<file path="src/rtl/ad7984_acq_sequencer_if.sv">
// Wishbone slave bus bundle for the AD7984 acquisition sequencer.
interface ad7984_acq_sequencer_if #(
    parameter int unsigned ADR_W = 8,
    parameter int unsigned DAT_W = 32
);
    logic             WBS_CYC;
    logic             WBS_STB;
    logic             WBS_WE;
    logic             WBS_RD;
    logic [3:0]       WBS_BYTE_STB;
    logic [ADR_W-1:0] WBS_ADR;
    logic [DAT_W-1:0] WBS_WR_DAT;
    logic [DAT_W-1:0] WBS_RD_DAT;
    logic             WBS_ACK;

    modport master (
        output WBS_CYC, WBS_STB, WBS_WE, WBS_RD, WBS_BYTE_STB, WBS_ADR, WBS_WR_DAT,
        input  WBS_RD_DAT, WBS_ACK
    );

    modport slave (
        input  WBS_CYC, WBS_STB, WBS_WE, WBS_RD, WBS_BYTE_STB, WBS_ADR, WBS_WR_DAT,
        output WBS_RD_DAT, WBS_ACK
    );
endinterface

</file>
<file path="src/rtl/ad7984_acq_sequencer.sv">
// AD7984 acquisition sequencer: periodic CNV/SCK sequencing, sample FIFO,
// fill-level SDMA request and interrupt, all behind one Wishbone slave slot.
module ad7984_acq_sequencer #(
    parameter int unsigned ADDR_WIDTH     = 17,
    parameter int unsigned MUX_ADDR_WIDHT = 9,
    parameter int unsigned DATA_WIDTH     = 32,
    parameter int unsigned SAMPLE_BITS    = 16,
    parameter int unsigned FIFO_DEPTH     = 16
) (
    input  logic                         WB_CLK,
    input  logic                         WB_RST_N,
    ad7984_acq_sequencer_if.slave        wb,
    output logic                         CNV,
    output logic                         SCK,
    input  logic                         SDO,
    output logic                         SDMA_REQ,
    output logic                         IRQ
);
    localparam int unsigned AW = ADDR_WIDTH - MUX_ADDR_WIDHT;
    localparam int unsigned DW = DATA_WIDTH;
    localparam int unsigned SB = SAMPLE_BITS;
    localparam int unsigned BW = $clog2(SB + 1);
    localparam int unsigned PW = $clog2(FIFO_DEPTH);
    localparam int unsigned LW = PW + 1;

    localparam logic [1:0] S_IDLE = 2'd0;
    localparam logic [1:0] S_CONV = 2'd1;
    localparam logic [1:0] S_READ = 2'd2;
    localparam logic [1:0] S_PUSH = 2'd3;

    logic          ack_q, en_q, oneshot_q, ie_q, ovf_q, miss_q, sdma_q, irq_q;
    logic [15:0]   period_q, tmr_q;
    logic [7:0]    tconv_q, thresh_q;
    logic [3:0]    sck_div_q;
    logic [DW-1:0] rd_dat_q, rd_mux_c;

    logic [1:0]    state_q, state_nx;
    logic [7:0]    cnt_q, cnt_nx;
    logic [BW-1:0] bit_q, bit_nx;
    logic [SB-1:0] sh_q, sh_nx;
    logic          cnv_q, cnv_nx, sck_q, sck_nx, push_c;

    logic [SB-1:0] mem [FIFO_DEPTH];
    logic [PW-1:0] wp_q, rp_q;
    logic [LW-1:0] level_q;

    logic       req_c, wr_c, rd_c, ctrl_wr_c, abort_c, fifo_clr_c, tick_c;
    logic       pop_c, empty_c, full_c, do_push_c, ovf_set_c, miss_set_c, sdma_c;
    logic [2:0] sel_c;
    logic       unused_bits;

    assign req_c      = wb.WBS_CYC & wb.WBS_STB & ~ack_q;
    assign wr_c       = req_c & wb.WBS_WE & (|wb.WBS_BYTE_STB);
    assign rd_c       = req_c & ~wb.WBS_WE & wb.WBS_RD;
    assign sel_c      = wb.WBS_ADR[4:2];
    assign ctrl_wr_c  = wr_c & (sel_c == 3'd0);
    assign abort_c    = ctrl_wr_c & en_q & ~wb.WBS_WR_DAT[0];
    assign fifo_clr_c = ctrl_wr_c & wb.WBS_WR_DAT[2];
    assign unused_bits = ^{wb.WBS_ADR[AW-1:5], wb.WBS_ADR[1:0], wb.WBS_WR_DAT[DW-1:18]};

    assign tick_c     = (en_q & (tmr_q == 16'd0)) | oneshot_q;
    assign miss_set_c = tick_c & (state_q != S_IDLE);
    assign empty_c    = (level_q == '0);
    assign full_c     = (level_q == LW'(FIFO_DEPTH));
    assign pop_c      = rd_c & (sel_c == 3'd5) & ~empty_c;
    assign do_push_c  = push_c & (~full_c | pop_c);
    assign ovf_set_c  = push_c & full_c & ~pop_c;
    assign sdma_c     = (thresh_q != 8'd0) & (16'(level_q) >= 16'(thresh_q));

    // Register read mux; DATA returns the FIFO head with a valid flag in the MSB.
    always_comb begin
        rd_mux_c = '0;
        case (sel_c)
            3'd0: rd_mux_c = DW'({ie_q, 2'b00, en_q});
            3'd1: rd_mux_c = DW'(period_q);
            3'd2: rd_mux_c = DW'(tconv_q);
            3'd3: rd_mux_c = DW'(sck_div_q);
            3'd4: begin
                rd_mux_c[7:0] = 8'(level_q);
                rd_mux_c[8]   = empty_c;
                rd_mux_c[9]   = full_c;
                rd_mux_c[16]  = ovf_q;
                rd_mux_c[17]  = miss_q;
            end
            3'd5: if (!empty_c) begin
                rd_mux_c[DW-1]   = 1'b1;
                rd_mux_c[SB-1:0] = mem[rp_q];
            end
            3'd6: rd_mux_c = DW'(thresh_q);
            default: rd_mux_c = '0;
        endcase
    end

    // Bus registers, sticky flags, period timer and registered status outputs.
    always_ff @(posedge WB_CLK) begin
        if (!WB_RST_N) begin
            ack_q <= 1'b0; en_q <= 1'b0; oneshot_q <= 1'b0; ie_q <= 1'b0;
            ovf_q <= 1'b0; miss_q <= 1'b0; sdma_q <= 1'b0; irq_q <= 1'b0;
            period_q <= '0; tmr_q <= '0; tconv_q <= '0; thresh_q <= '0;
            sck_div_q <= '0; rd_dat_q <= '0;
        end else begin
            ack_q     <= req_c;
            oneshot_q <= 1'b0;
            if (ctrl_wr_c) begin
                en_q      <= wb.WBS_WR_DAT[0];
                oneshot_q <= wb.WBS_WR_DAT[1];
                ie_q      <= wb.WBS_WR_DAT[3];
            end
            if (wr_c && sel_c == 3'd1) period_q  <= wb.WBS_WR_DAT[15:0];
            if (wr_c && sel_c == 3'd2) tconv_q   <= wb.WBS_WR_DAT[7:0];
            if (wr_c && sel_c == 3'd3) sck_div_q <= wb.WBS_WR_DAT[3:0];
            if (wr_c && sel_c == 3'd6) thresh_q  <= wb.WBS_WR_DAT[7:0];
            if (ovf_set_c) ovf_q <= 1'b1;
            else if (wr_c && sel_c == 3'd4 && wb.WBS_WR_DAT[16]) ovf_q <= 1'b0;
            if (miss_set_c) miss_q <= 1'b1;
            else if (wr_c && sel_c == 3'd4 && wb.WBS_WR_DAT[17]) miss_q <= 1'b0;
            rd_dat_q <= rd_c ? rd_mux_c : '0;
            sdma_q   <= sdma_c;
            irq_q    <= ie_q & (sdma_c | ovf_q | miss_q);
            if (!en_q)                 tmr_q <= '0;
            else if (tmr_q == 16'd0)   tmr_q <= period_q - 16'd1;
            else                       tmr_q <= tmr_q - 16'd1;
        end
    end

    // Conversion sequencer next-state logic; an EN clear aborts from any state.
    always_comb begin
        state_nx = state_q;
        cnt_nx   = cnt_q;
        bit_nx   = bit_q;
        sh_nx    = sh_q;
        cnv_nx   = 1'b0;
        sck_nx   = 1'b0;
        push_c   = 1'b0;
        case (state_q)
            S_IDLE: if (tick_c) begin
                state_nx = S_CONV;
                cnv_nx   = 1'b1;
                cnt_nx   = tconv_q;
            end
            S_CONV: if (cnt_q == 8'd0) begin
                state_nx = S_READ;
                cnt_nx   = 8'(sck_div_q);
                bit_nx   = BW'(SB - 1);
            end else begin
                cnt_nx = cnt_q - 8'd1;
                cnv_nx = 1'b1;
            end
            S_READ: begin
                sck_nx = sck_q;
                if (cnt_q != 8'd0) begin
                    cnt_nx = cnt_q - 8'd1;
                end else begin
                    cnt_nx = 8'(sck_div_q);
                    if (!sck_q) begin
                        sck_nx = 1'b1;
                        sh_nx  = SB'({sh_q, SDO});
                    end else begin
                        sck_nx = 1'b0;
                        if (bit_q == '0) state_nx = S_PUSH;
                        else             bit_nx   = bit_q - 1'b1;
                    end
                end
            end
            S_PUSH: begin
                push_c   = 1'b1;
                state_nx = S_IDLE;
            end
            default: state_nx = S_IDLE;
        endcase
        if (abort_c) begin
            state_nx = S_IDLE;
            cnv_nx   = 1'b0;
            sck_nx   = 1'b0;
            push_c   = 1'b0;
        end
    end

    always_ff @(posedge WB_CLK) begin
        if (!WB_RST_N) begin
            state_q <= S_IDLE; cnt_q <= '0; bit_q <= '0; sh_q <= '0;
            cnv_q <= 1'b0; sck_q <= 1'b0;
        end else begin
            state_q <= state_nx; cnt_q <= cnt_nx; bit_q <= bit_nx; sh_q <= sh_nx;
            cnv_q <= cnv_nx; sck_q <= sck_nx;
        end
    end

    // Sample FIFO pointers; a clear empties it without touching OVF.
    always_ff @(posedge WB_CLK) begin
        if (!WB_RST_N || fifo_clr_c) begin
            wp_q <= '0; rp_q <= '0; level_q <= '0;
        end else begin
            if (do_push_c) wp_q <= wp_q + 1'b1;
            if (pop_c)     rp_q <= rp_q + 1'b1;
            level_q <= level_q + LW'(do_push_c) - LW'(pop_c);
        end
    end

    always_ff @(posedge WB_CLK) begin
        if (do_push_c) mem[wp_q] <= sh_q;
    end

    assign wb.WBS_ACK    = ack_q;
    assign wb.WBS_RD_DAT = rd_dat_q;
    assign CNV           = cnv_q;
    assign SCK           = sck_q;
    assign SDMA_REQ      = sdma_q;
    assign IRQ           = irq_q;
endmodule

</file>
<file path="src/flat_wrapper.sv">
// flat-port wrapper written by rule: the top's interface ports become plain ports
module ad7984_acq_sequencer_flat 
#(
    parameter int unsigned ADDR_WIDTH     = 17,
    parameter int unsigned MUX_ADDR_WIDHT = 9,
    parameter int unsigned DATA_WIDTH     = 32,
    parameter int unsigned SAMPLE_BITS    = 16,
    parameter int unsigned FIFO_DEPTH     = 16
)
  (WB_CLK, WB_RST_N, CNV, SCK, SDO, SDMA_REQ, IRQ, wb_WBS_CYC, wb_WBS_STB, wb_WBS_WE, wb_WBS_RD, wb_WBS_BYTE_STB, wb_WBS_ADR, wb_WBS_WR_DAT, wb_WBS_RD_DAT, wb_WBS_ACK);
  ad7984_acq_sequencer_if #(.ADR_W(8), .DAT_W(32)) wb_i ();
  input  logic WB_CLK;
  input  logic WB_RST_N;
  output logic CNV;
  output logic SCK;
  input  logic SDO;
  output logic SDMA_REQ;
  output logic IRQ;
  input wire logic [$bits(wb_i.WBS_CYC)-1:0] wb_WBS_CYC;
  input wire logic [$bits(wb_i.WBS_STB)-1:0] wb_WBS_STB;
  input wire logic [$bits(wb_i.WBS_WE)-1:0] wb_WBS_WE;
  input wire logic [$bits(wb_i.WBS_RD)-1:0] wb_WBS_RD;
  input wire logic [$bits(wb_i.WBS_BYTE_STB)-1:0] wb_WBS_BYTE_STB;
  input wire logic [$bits(wb_i.WBS_ADR)-1:0] wb_WBS_ADR;
  input wire logic [$bits(wb_i.WBS_WR_DAT)-1:0] wb_WBS_WR_DAT;
  output wire logic [$bits(wb_i.WBS_RD_DAT)-1:0] wb_WBS_RD_DAT;
  output wire logic [$bits(wb_i.WBS_ACK)-1:0] wb_WBS_ACK;
  assign wb_i.WBS_CYC = wb_WBS_CYC;
  assign wb_i.WBS_STB = wb_WBS_STB;
  assign wb_i.WBS_WE = wb_WBS_WE;
  assign wb_i.WBS_RD = wb_WBS_RD;
  assign wb_i.WBS_BYTE_STB = wb_WBS_BYTE_STB;
  assign wb_i.WBS_ADR = wb_WBS_ADR;
  assign wb_i.WBS_WR_DAT = wb_WBS_WR_DAT;
  assign wb_WBS_RD_DAT = wb_i.WBS_RD_DAT;
  assign wb_WBS_ACK = wb_i.WBS_ACK;
  ad7984_acq_sequencer #(.ADDR_WIDTH(ADDR_WIDTH), .MUX_ADDR_WIDHT(MUX_ADDR_WIDHT), .DATA_WIDTH(DATA_WIDTH), .SAMPLE_BITS(SAMPLE_BITS), .FIFO_DEPTH(FIFO_DEPTH)) u_core (.WB_CLK(WB_CLK), .WB_RST_N(WB_RST_N), .wb(wb_i), .CNV(CNV), .SCK(SCK), .SDO(SDO), .SDMA_REQ(SDMA_REQ), .IRQ(IRQ));
endmodule
</file>
<file path="config.mk">
export PLATFORM = asap7
export DESIGN_NAME = ad7984_acq_sequencer_flat
export DESIGN_NICKNAME = d
export VERILOG_FILES = /design/src/rtl/ad7984_acq_sequencer_if.sv /design/src/rtl/ad7984_acq_sequencer.sv /design/src/flat_wrapper.sv
export SDC_FILE = /design/constraint.sdc
export NUM_CORES = 1
export LEC_CHECK = 0
export CORE_UTILIZATION = 65
export CORNER = BC
export CTS_CLUSTER_SIZE = 24
export DETAILED_ROUTE_END_ITERATION = 6
export DONT_BUFFER_PORTS = 1
export GPL_TIMING_DRIVEN = 0
export PLACE_DENSITY = 0.81
export SYNTH_ARGS = -nofsm -noshare
export SYNTH_HDL_FRONTEND = slang
export SYNTH_SLANG_ARGS = --single-unit
</file>
<file path="constraint.sdc">
# times in ps, capacitances in fF
create_clock -name WB_CLK -period 780 [get_ports WB_CLK]
set_clock_uncertainty 20 [all_clocks]
set_input_delay 156 -clock WB_CLK [delete_from_list [all_inputs] [get_ports WB_CLK]]
set_output_delay 156 -clock WB_CLK [all_outputs]
set_load 2 [all_outputs]
</file>
==> results of run 1 <==
-- path summary, 6_finish.rpt --
path                              endpoint               from  cells past startpoint
setup / recovery          u_core.mem[7][4]      wb_WBS_ADR[3]                     10
hold / removal    u_core.wb.WBS_RD_DAT[17]      u_core.miss_q                      1
setup reg to reg         u_core.level_q[3]  u_core.level_q[3]                     10
hold reg to reg   u_core.wb.WBS_RD_DAT[17]      u_core.miss_q                      1
-- registers in the layout (all words and copies together) (netlist names), 2 cells and up, named ones only --
| name | cells |
|---|---|
| u_core.bit_q | 5 |
| u_core.cnt_q | 8 |
| u_core.level_q | 5 |
| u_core.mem | 256 |
| u_core.period_q | 16 |
| u_core.rp_q | 4 |
| u_core.sck_div_q | 4 |
| u_core.sh_q | 16 |
| u_core.state_q | 2 |
| u_core.tconv_q | 8 |
| u_core.thresh_q | 8 |
| u_core.tmr_q | 16 |
| u_core.wb.WBS_RD_DAT | 19 |
| u_core.wp_q | 4 |
-- metrics by stage --
step	hold slack [ps]	std cells
floorplan	18.8	2136
global placement	20.0	2284
detailed placement	20.9	2284
CTS	20.0	2365
global route	21.1	2365
finish	19.9	2365
-- power breakdown --
group / leakage, nW / switching (mW) / internal (mW)
Clock: 9.25 / 0.272 / 0.345
Sequential: 63.5 / 0.0229 / 0.793
Combinational: 137 / 0.141 / 0.116
Total: 210 / 0.436 / 1.25
-- routing by layer --
metal,vias to the layer above,track usage
M7,-,0
M1,7160,-
M2,10281,0.332
M5,4,0.0291
M6,0,0.00211
M3,1238,0.319
M4,143,0.0391
-- layout make-up --
type	count	area (sq um)
multi-input combinational	1337	132
clock buffer	79	11.1
tap	148	4.32
tie	13	0.569
clock inverter	2	0.394
buffer	174	14.1
inverter	227	9.93
fill	2137	120
sequential	385	112
-- logic make-up (layout without fill, tap and decap cells) --
kind of cell / Yosys count / after routing / share of synthesized area
compound gates: 582 / 582 / 0.235
simple gates: 730 / 730 / 0.243
buf+inv: 401 / 482 / 0.0894
flops: 385 / 385 / 0.418
other cells: 1 / 13 / 0.000163
fa+ha+maj: 4 / 4 / 0.00223
xor+xnor: 21 / 21 / 0.0125
-- cell usage after synthesis, types with 2 or more instances --
cell,number
AND2x2,39
AND3x1,51
AND4x1,11
AND5x1,10
AO21x1,32
AO22x1,3
AO32x1,6
AOI211x1,5
AOI21x1,9
BUFx12f,2
BUFx2,135
BUFx3,29
BUFx6f,8
DFFHQNx1,385
INVx1,227
MAJx2,3
NAND2x1,474
NAND3x1,6
NOR2x1,20
OA211x2,196
OA21x2,312
OA22x2,2
OAI21x1,10
OAI22x1,6
OR2x2,9
OR3x1,89
OR4x1,18
OR5x1,3
XNOR2x2,16
XOR2x2,5
-- critical path, delay by kind of cell --
kind | cells | cell delay, ps
AO/OA/AOI/OAI | 3 | 64
AND/OR/NAND/NOR | 4 | 109
buffers and inverters | 3 | 60
==> results.toml, run 1 <==
[placed_design]
hpwl_um = 4550
numPortBuffers = 0
placedInstanceArea_sq_um = 273
pre_cts_ws_ps = 346
gp_congestion = 0.634

[finish]
most_frequent_standard_cell_in_the_layout_excluding_fill_and_tap_cells = "NAND2x1"
post_route_cells_drive_above_1_share = 0.378
post-route-util = 0.704
finish.instance_area_sq_um = 285
flow.area_growth_from_synthesis_pct = 6.07
layout.nets = 2235
antenna-diode-count = 0
most-common-layout-cells = "474 x NAND2x1, 385 x DFFHQNx1, 312 x OA21x2"

[timing]
min_period_over_period = 0.455
timing.fmax_mhz = 2820
report.final.slew_viol_count = 0
max_slew.worst_pin.slew_ps = 95.1
setup_ws_ps = 425
finalHoldViolations = 0
max-slew-margin-rel = 0.703
fin_setup_tns_ps = 0
setup_viol = 0
final.min_clock_period_ps = 355
unrepaired_setup_endpoints_after_global_routing = "false"

[clock_tree]
number_of_setup_buffers_added_after_cts = 0
cts_max_path_buffers = 3
clkSlewWorstSetupHoldPaths_ps = 12
cts-root-buf = "BUFx4"
htree_levels = 2
clk_latency_ps = 79
post_cts_hold_buffer_count = 0
numCtsBuffers = 45
clock_sink_count = 385
cts_tree = "done"
cts_repair_resize_count = 0

[routing]
drt-vias-per-instance = 7.96
wl_m2_um = 2160
dr_drc_count = 0
top_layer = "M6"
ant_nets = 0
detailedRoute.firstPassIterationCount = 5
m4WireLength_um = 764
m3RoutedLength_um = 3230
route.final.wire_length_um = 6330
routed-via-count = 18826
drtIter0Drc = 393
routedWlPerCell_um = 2.67

[power_and_ir_drop]
power_density_mw_per_mm2 = 5940
ir_worst_vdd_mv = 2.14
leakage_power_nw = 210
total_power_mw = 1.69

[worst_setup_path]
setup.worst_path.start_class = "primary input"
critical_path.cell_chain = "BUFx6f > NOR2x1 > AND5x1 > AO21x1 > AO21x1 > BUFx6f > OR4x1 > BUFx3 > NAND2x1 > OA21x2"
crit_path_end_kind = "flop"
worstPathRequired_ps = 827
critPathMaxStageDelay_ps = 44
crit_fanout = 10
criticalPathCategory = "primary input to flop"
worst_ep_arrival_time_ps = 402
regToRegSetupSlack_ps = 448
crit_slowest_cell = "OR4x1"

[synthesis]
postSynth.asyncResetShare = 0
yosysSeqAreaShare = 0.418
ys_types = 33
cell_taking_the_most_area_after_synthesis = "DFFHQNx1"
synth_seq_cells = 385
syn_inst = 2124
ranking_of_synthesized_cells_by_area = "DFFHQNx1 42%, NAND2x1 15%, OA21x2 12%"
ys_warn_count = 1
synth_flop_cell = "DFFHQNx1"
synthesis.area_per_instance_sq_um = 0.126
synth_largest_type_area_fraction = 0.418
synthesized_cell_area_sq_um = 268

[die]
design.core.area_sq_um = 405
top_level_ports = 88
die_y_um = 22.3
start_util = 0.663
floorplan.die_area_sq_um = 498
width_of_the_die_um = 22.3
floorplan.rows = 74

[grt]
globalRoute.totalOverflow = 0
first_global_vias = 16772
total_grt_usage = 0.149
pin_count_of_the_biggest_net_entering_global_routing = 12
wire_length_of_the_first_global_routing_pass_um = 9300

[run]
drv_cap = 0

[run_status]
run_status = "finished clean"

[worst_hold_path]
hp-class = "flop to flop"
No activity file was read; power rests on OpenSTA's default activity.
==> inputs of run 2 (changes only) <==
--- a/config.mk
+++ b/config.mk
@@ -5,13 +5,13 @@
 export SDC_FILE = /design/constraint.sdc
 export NUM_CORES = 1
 export LEC_CHECK = 0
-export CORE_UTILIZATION = 65
+export CORE_UTILIZATION = 64
 export CORNER = BC
 export CTS_CLUSTER_SIZE = 24
 export DETAILED_ROUTE_END_ITERATION = 6
 export DONT_BUFFER_PORTS = 1
 export GPL_TIMING_DRIVEN = 0
-export PLACE_DENSITY = 0.81
+export PLACE_DENSITY = 0.79
 export SYNTH_ARGS = -nofsm -noshare
 export SYNTH_HDL_FRONTEND = slang
 export SYNTH_SLANG_ARGS = --single-unit
==> constraint.sdc (replaced) <==
# times in ps, capacitances in fF
create_clock -name WB_CLK -period 350 [get_ports WB_CLK]
set_clock_uncertainty 20 [all_clocks]
set_input_delay 70 -clock WB_CLK [delete_from_list [all_inputs] [get_ports WB_CLK]]
set_output_delay 70 -clock WB_CLK [all_outputs]
set_load 2 [all_outputs]
==> run 2 against run 1 <==
Against the previous run:
- cell count up 2.2%
- core utilization shrank 0.59 points
- register-to-register slack lost 430 ps
- sequential share of layout area fell by 0.51 points
- combinational power is 130% higher
- setup slack worse by 410 ps
==> results.toml, run 2 (same netlist as run 1, synthesis figures left out) <==
[run_status]
run_status = "finished clean"

[placed_design]
gp_congestion = 0.627
total_placed_cells_including_tap_cells = 2286
numPortBuffers = 0
pre_cts_ws_ps = -2.26
hpwl_um = 4580

[die]
die_y_um = 22.5
top_level_ports = 88
width_of_the_die_um = 22.5
start_util = 0.649
floorplan.die_area_sq_um = 505
design.core.area_sq_um = 413
floorplan.rows = 75

[timing]
report.final.slew_viol_count = 0
min_period_over_period = 0.957
unrepaired_setup_endpoints_after_global_routing = "false"
timing.fmax_mhz = 2980
final.min_clock_period_ps = 335
hold_ws_ps = 4.69
setup_viol = 0
setup_ws_ps = 14.9
max-slew-margin-rel = 0.700
finalHoldViolations = 0
max_slew.worst_pin.slew_ps = 96.1

[finish]
reg_with_most_ffs = "u_core.mem"
most-common-layout-cells = "474 x NAND2x1, 385 x DFFHQNx1, 312 x OA21x2"
antenna-diode-count = 0
flow.area_growth_from_synthesis_pct = 7.46
most_frequent_standard_cell_in_the_layout_excluding_fill_and_tap_cells = "NAND2x1"
final_cells = 2416
num-fill-cells = 2184
layout.nets = 2286
largest_register_ff_count = 256
post_route_cells_drive_above_1_share = 0.391

[clock_tree]
cts_tree = "done"
numCtsBuffers = 45
cts_max_path_buffers = 3
clkSlewWorstSetupHoldPaths_ps = 12
cts-root-buf = "BUFx4"
clk_latency_ps = 78
clock_sink_count = 385
htree_levels = 2
cts_repair_resize_count = 0

[worst_hold_path]
hp-class = "primary input to flop"
worst_hold_path.num_cells = 3

[routing]
ant_nets = 0
route.final.wire_length_um = 6450
drt-vias-per-instance = 8.01
detailedRoute.firstPassIterationCount = 4
routedWlPerCell_um = 2.67
m3RoutedLength_um = 3320
m4WireLength_um = 761
dr_drc_count = 0
wl_m2_um = 2200
drtIter0Drc = 521
routed-via-count = 19356

[power_and_ir_drop]
power_density_mw_per_mm2 = 13200
ir_worst_vdd_mv = 4.61
total_power_mw = 3.80
leakage_power_nw = 213

[worst_setup_path]
crit_path_end_kind = "flop"
worstPathRequired_ps = 400
criticalPathCategory = "flop to flop"
reg2regPathDepth = 10
worst_ep_arrival_time_ps = 385
setup.worst_path.start_class = "flop"
crit_fanout = 10

[grt]
globalRoute.totalOverflow = 0
first_global_vias = 16892
wire_length_of_the_first_global_routing_pass_um = 9500
total_grt_usage = 0.151
pin_count_of_the_biggest_net_entering_global_routing = 12

[run]
drv_cap = 0
==> run 2: cell count changes in the layout (fill, tap and decap cells not counted), sizes merged <==
cell	change
INV	+1
CKINVDC	-1
BUF	+49
==> run 2: layout make-up <==
cell class / count / area [sq um] / share of cell area
plain buffers: 174 / 14.1 / 0.0488
clock buffers: 77 / 11.3 / 0.0390
clock inverters: 2 / 0.146 / 0.000506
inverters: 227 / 9.93 / 0.0344
multi-input cells: 1337 / 132 / 0.458
flip-flops and latches: 385 / 112 / 0.389
well taps: 150 / 4.37 / 0.0152
tie cells: 13 / 0.569 / 0.00197
repair buffers: 51 / 3.72 / 0.0129
==> run 2: worst max-delay path: stages (launching register included) <==
cell and delay (ps):
DFFHQNx1 50, AND3x1 26, NAND3x1 21, AND4x1 42
BUFx2 31, AND5x1 36, FAx1 26, INVx1 19
AO21x1 20, AND3x1 19, OA21x2 16
==> run 2: worst paths after layout <==
check / from / end / slack [ps]
min reg2reg: u_core.miss_q / u_core.wb.WBS_RD_DAT[17] / 21
min: wb_WBS_RD / u_core.wb.WBS_RD_DAT[17] / 5
max reg2reg: u_core.level_q[3] / u_core.level_q[3] / 15
max: u_core.level_q[3] / u_core.level_q[3] / 15
==> run 2: metal layers <==
layer / up-vias / global-route usage / part of all wire
M7: - / 0 / 0
M6: 0 / 0 / 0
M5: 0 / 0.0294 / 0.026
M4: 144 / 0.0316 / 0.12
M3: 1285 / 0.329 / 0.52
M2: 10667 / 0.340 / 0.34
M1: 7260 / - / -
==> run 2: stage by stage <==
| stage | setup TNS, ps | utilization | area, sq um |
|---|---|---|---|
| after floorplan | 0 | - | 269 |
| after detailed placement | -2.26 | 0.661 | 273 |
| after CTS | 0 | 0.697 | 288 |
| after global routing | 0 | 0.698 | 288 |
| after global placement | 0 | 0.661 | 273 |
| final | 0 | 0.698 | 288 |
==> run 2: timing repair <==
item | in CTS | in global routing
hold endpoints to repair | 47 | 6
hold buffers | 47 | 4
setup buffers | 0 | 0
==> run 2: report_power, final <==
part | total [mW] | internal [mW] | switching, mW
combinational | 0.591 | 0.267 | 0.324
clock | 1.40 | 0.790 | 0.606
sequential | 1.82 | 1.77 | 0.0508
==> inputs of run 3 (changes only) <==
--- a/config.mk
+++ b/config.mk
@@ -12,6 +12,7 @@
 export DONT_BUFFER_PORTS = 1
 export GPL_TIMING_DRIVEN = 0
 export PLACE_DENSITY = 0.79
+export RECOVER_POWER = 50
 export SYNTH_ARGS = -nofsm -noshare
 export SYNTH_HDL_FRONTEND = slang
 export SYNTH_SLANG_ARGS = --single-unit
==> run 3 against run 2 <==
Against the previous run:
- clock power hardly changed
- global-route usage stayed put
- sequential share of layout area is 0.10 points higher
- routed wire length is 0.14% lower
- non-clock buffer count stayed put
==> results.toml, run 3 (same netlist as run 1, synthesis figures left out) <==
[routing]
drtIter0Drc = 549
m4WireLength_um = 737
wl_m2_um = 2200
ant_nets = 0
routedWlPerCell_um = 2.66
m3RoutedLength_um = 3300
detailedRoute.firstPassIterationCount = 4
top_layer = "M7"
route.final.wire_length_um = 6440
routed-via-count = 19350
dr_drc_count = 0
drt-vias-per-instance = 8.01

[worst_setup_path]
timing.critical_path.from = "u_core.level_q[3]"
timing.critical_path.to = "u_core.mem[15][11]"
worst_ep_arrival_time_ps = 388
regToRegSetupSlack_ps = 8
worstReg2RegStart = "u_core.level_q[3]"
worstPathRequired_ps = 397
criticalPathCategory = "flop to flop"
worst_r2r_endpoint = "u_core.mem[15][11]"
crit_fanout = 10
setup.worst_path.start_class = "flop"
crit_path_end_kind = "flop"
reg2regPathDepth = 11

[finish]
largest_register_ff_count = 256
most_frequent_standard_cell_in_the_layout_excluding_fill_and_tap_cells = "NAND2x1"
multi_input_area_sq_um = 132
num-fill-cells = 2199
most-common-layout-cells = "474 x NAND2x1, 385 x DFFHQNx1, 312 x OA21x2"
antenna-diode-count = 0
post_route_cells_drive_above_1_share = 0.391
final_cells = 2416
sequential_cell_area_sq_um = 112
reg_with_most_ffs = "u_core.mem"
layout.nets = 2286
finish.instance_area_sq_um = 288
post-route-util = 0.696
flow.area_growth_from_synthesis_pct = 7.17

[clock_tree]
numCtsBuffers = 45
clkSlewWorstSetupHoldPaths_ps = 12
cts_max_path_buffers = 3
clk_latency_ps = 78
cts-root-buf = "BUFx4"
cts_repair_resize_count = 0
cts_tree = "done"
post_cts_hold_buffer_count = 47
clock_sink_count = 385
number_of_setup_buffers_added_after_cts = 0
htree_levels = 2

[placed_design]
pre_cts_ws_ps = -2.26
gp_congestion = 0.627
hpwl_um = 4580
placedInstanceArea_sq_um = 273
numPortBuffers = 0
total_placed_cells_including_tap_cells = 2286

[die]
floorplan.die_area_sq_um = 505
width_of_the_die_um = 22.5
floorplan.rows = 75
start_util = 0.649
die_y_um = 22.5
design.core.area_sq_um = 413
top_level_ports = 88

[timing]
report.final.slew_viol_count = 0
min_period_over_period = 0.976
max_slew.worst_pin.slew_ps = 95.1
hold_ws_ps = 4.81
max-slew-margin-rel = 0.703
final.min_clock_period_ps = 342
timing.fmax_mhz = 2930
finalHoldViolations = 0
setup_viol = 0
setup_ws_ps = 8.37
fin_setup_tns_ps = 0
unrepaired_setup_endpoints_after_global_routing = "false"

[worst_hold_path]
hp-class = "primary input to flop"

[grt]
total_grt_usage = 0.151
first_global_vias = 16892
wire_length_of_the_first_global_routing_pass_um = 9500
pin_count_of_the_biggest_net_entering_global_routing = 12
globalRoute.totalOverflow = 0

[run]
drv_cap = 0

[power_and_ir_drop]
ir_worst_vdd_mv = 4.62
power_density_mw_per_mm2 = 13200
total_power_mw = 3.80
leakage_power_nw = 210

[run_status]
run_status = "finished clean"
run 3: area by class of cell:
class                   instances  share of cell area
repair buffers                 51              0.0129
multi-input cells            1337               0.459
plain buffers                 174              0.0462
clock buffers                  77              0.0391
well taps                     150              0.0152
clock inverters                 2            0.000507
flip-flops and latches        385               0.390
inverters                     227              0.0345
tie cells                      13             0.00198
run 3: where the power goes:
part / total (mW) / internal (mW) / switching [mW]
sequential: 1.82 / 1.77 / 0.0508
clock: 1.40 / 0.790 / 0.606
combinational: 0.591 / 0.267 / 0.324
run 3: worst min path at each step:
stage               slack [ps]              from  depth (start not counted)                        to
floorplan                   19     u_core.miss_q                          1  u_core.wb.WBS_RD_DAT[17]
global placement            20     u_core.miss_q                          1  u_core.wb.WBS_RD_DAT[17]
detailed placement          20     u_core.miss_q                          1  u_core.wb.WBS_RD_DAT[17]
CTS                        0.1  wb_WBS_WR_DAT[2]                          2         u_core.tconv_q[2]
global route               0.1         wb_WBS_RD                          3  u_core.wb.WBS_RD_DAT[16]
finish                       5         wb_WBS_RD                          3  u_core.wb.WBS_RD_DAT[17]
run 3: routing by layer:
metal  track usage  vias up
M7               0        -
M6               0        2
M5          0.0294        8
M4          0.0316      160
M3           0.329     1272
M2           0.340    10648
M1               -     7260
run 3: worst max-delay path, cell delays in order (launching register included):
cell and delay, ps:
DFFHQNx1 50, AND5x1 26, OR4x1 31, OR2x2 18, BUFx2 20, AO21x1 21, BUFx2 23, OR5x1 34
BUFx2 21, BUFx2 32, NAND2x1 13, OA21x2 17
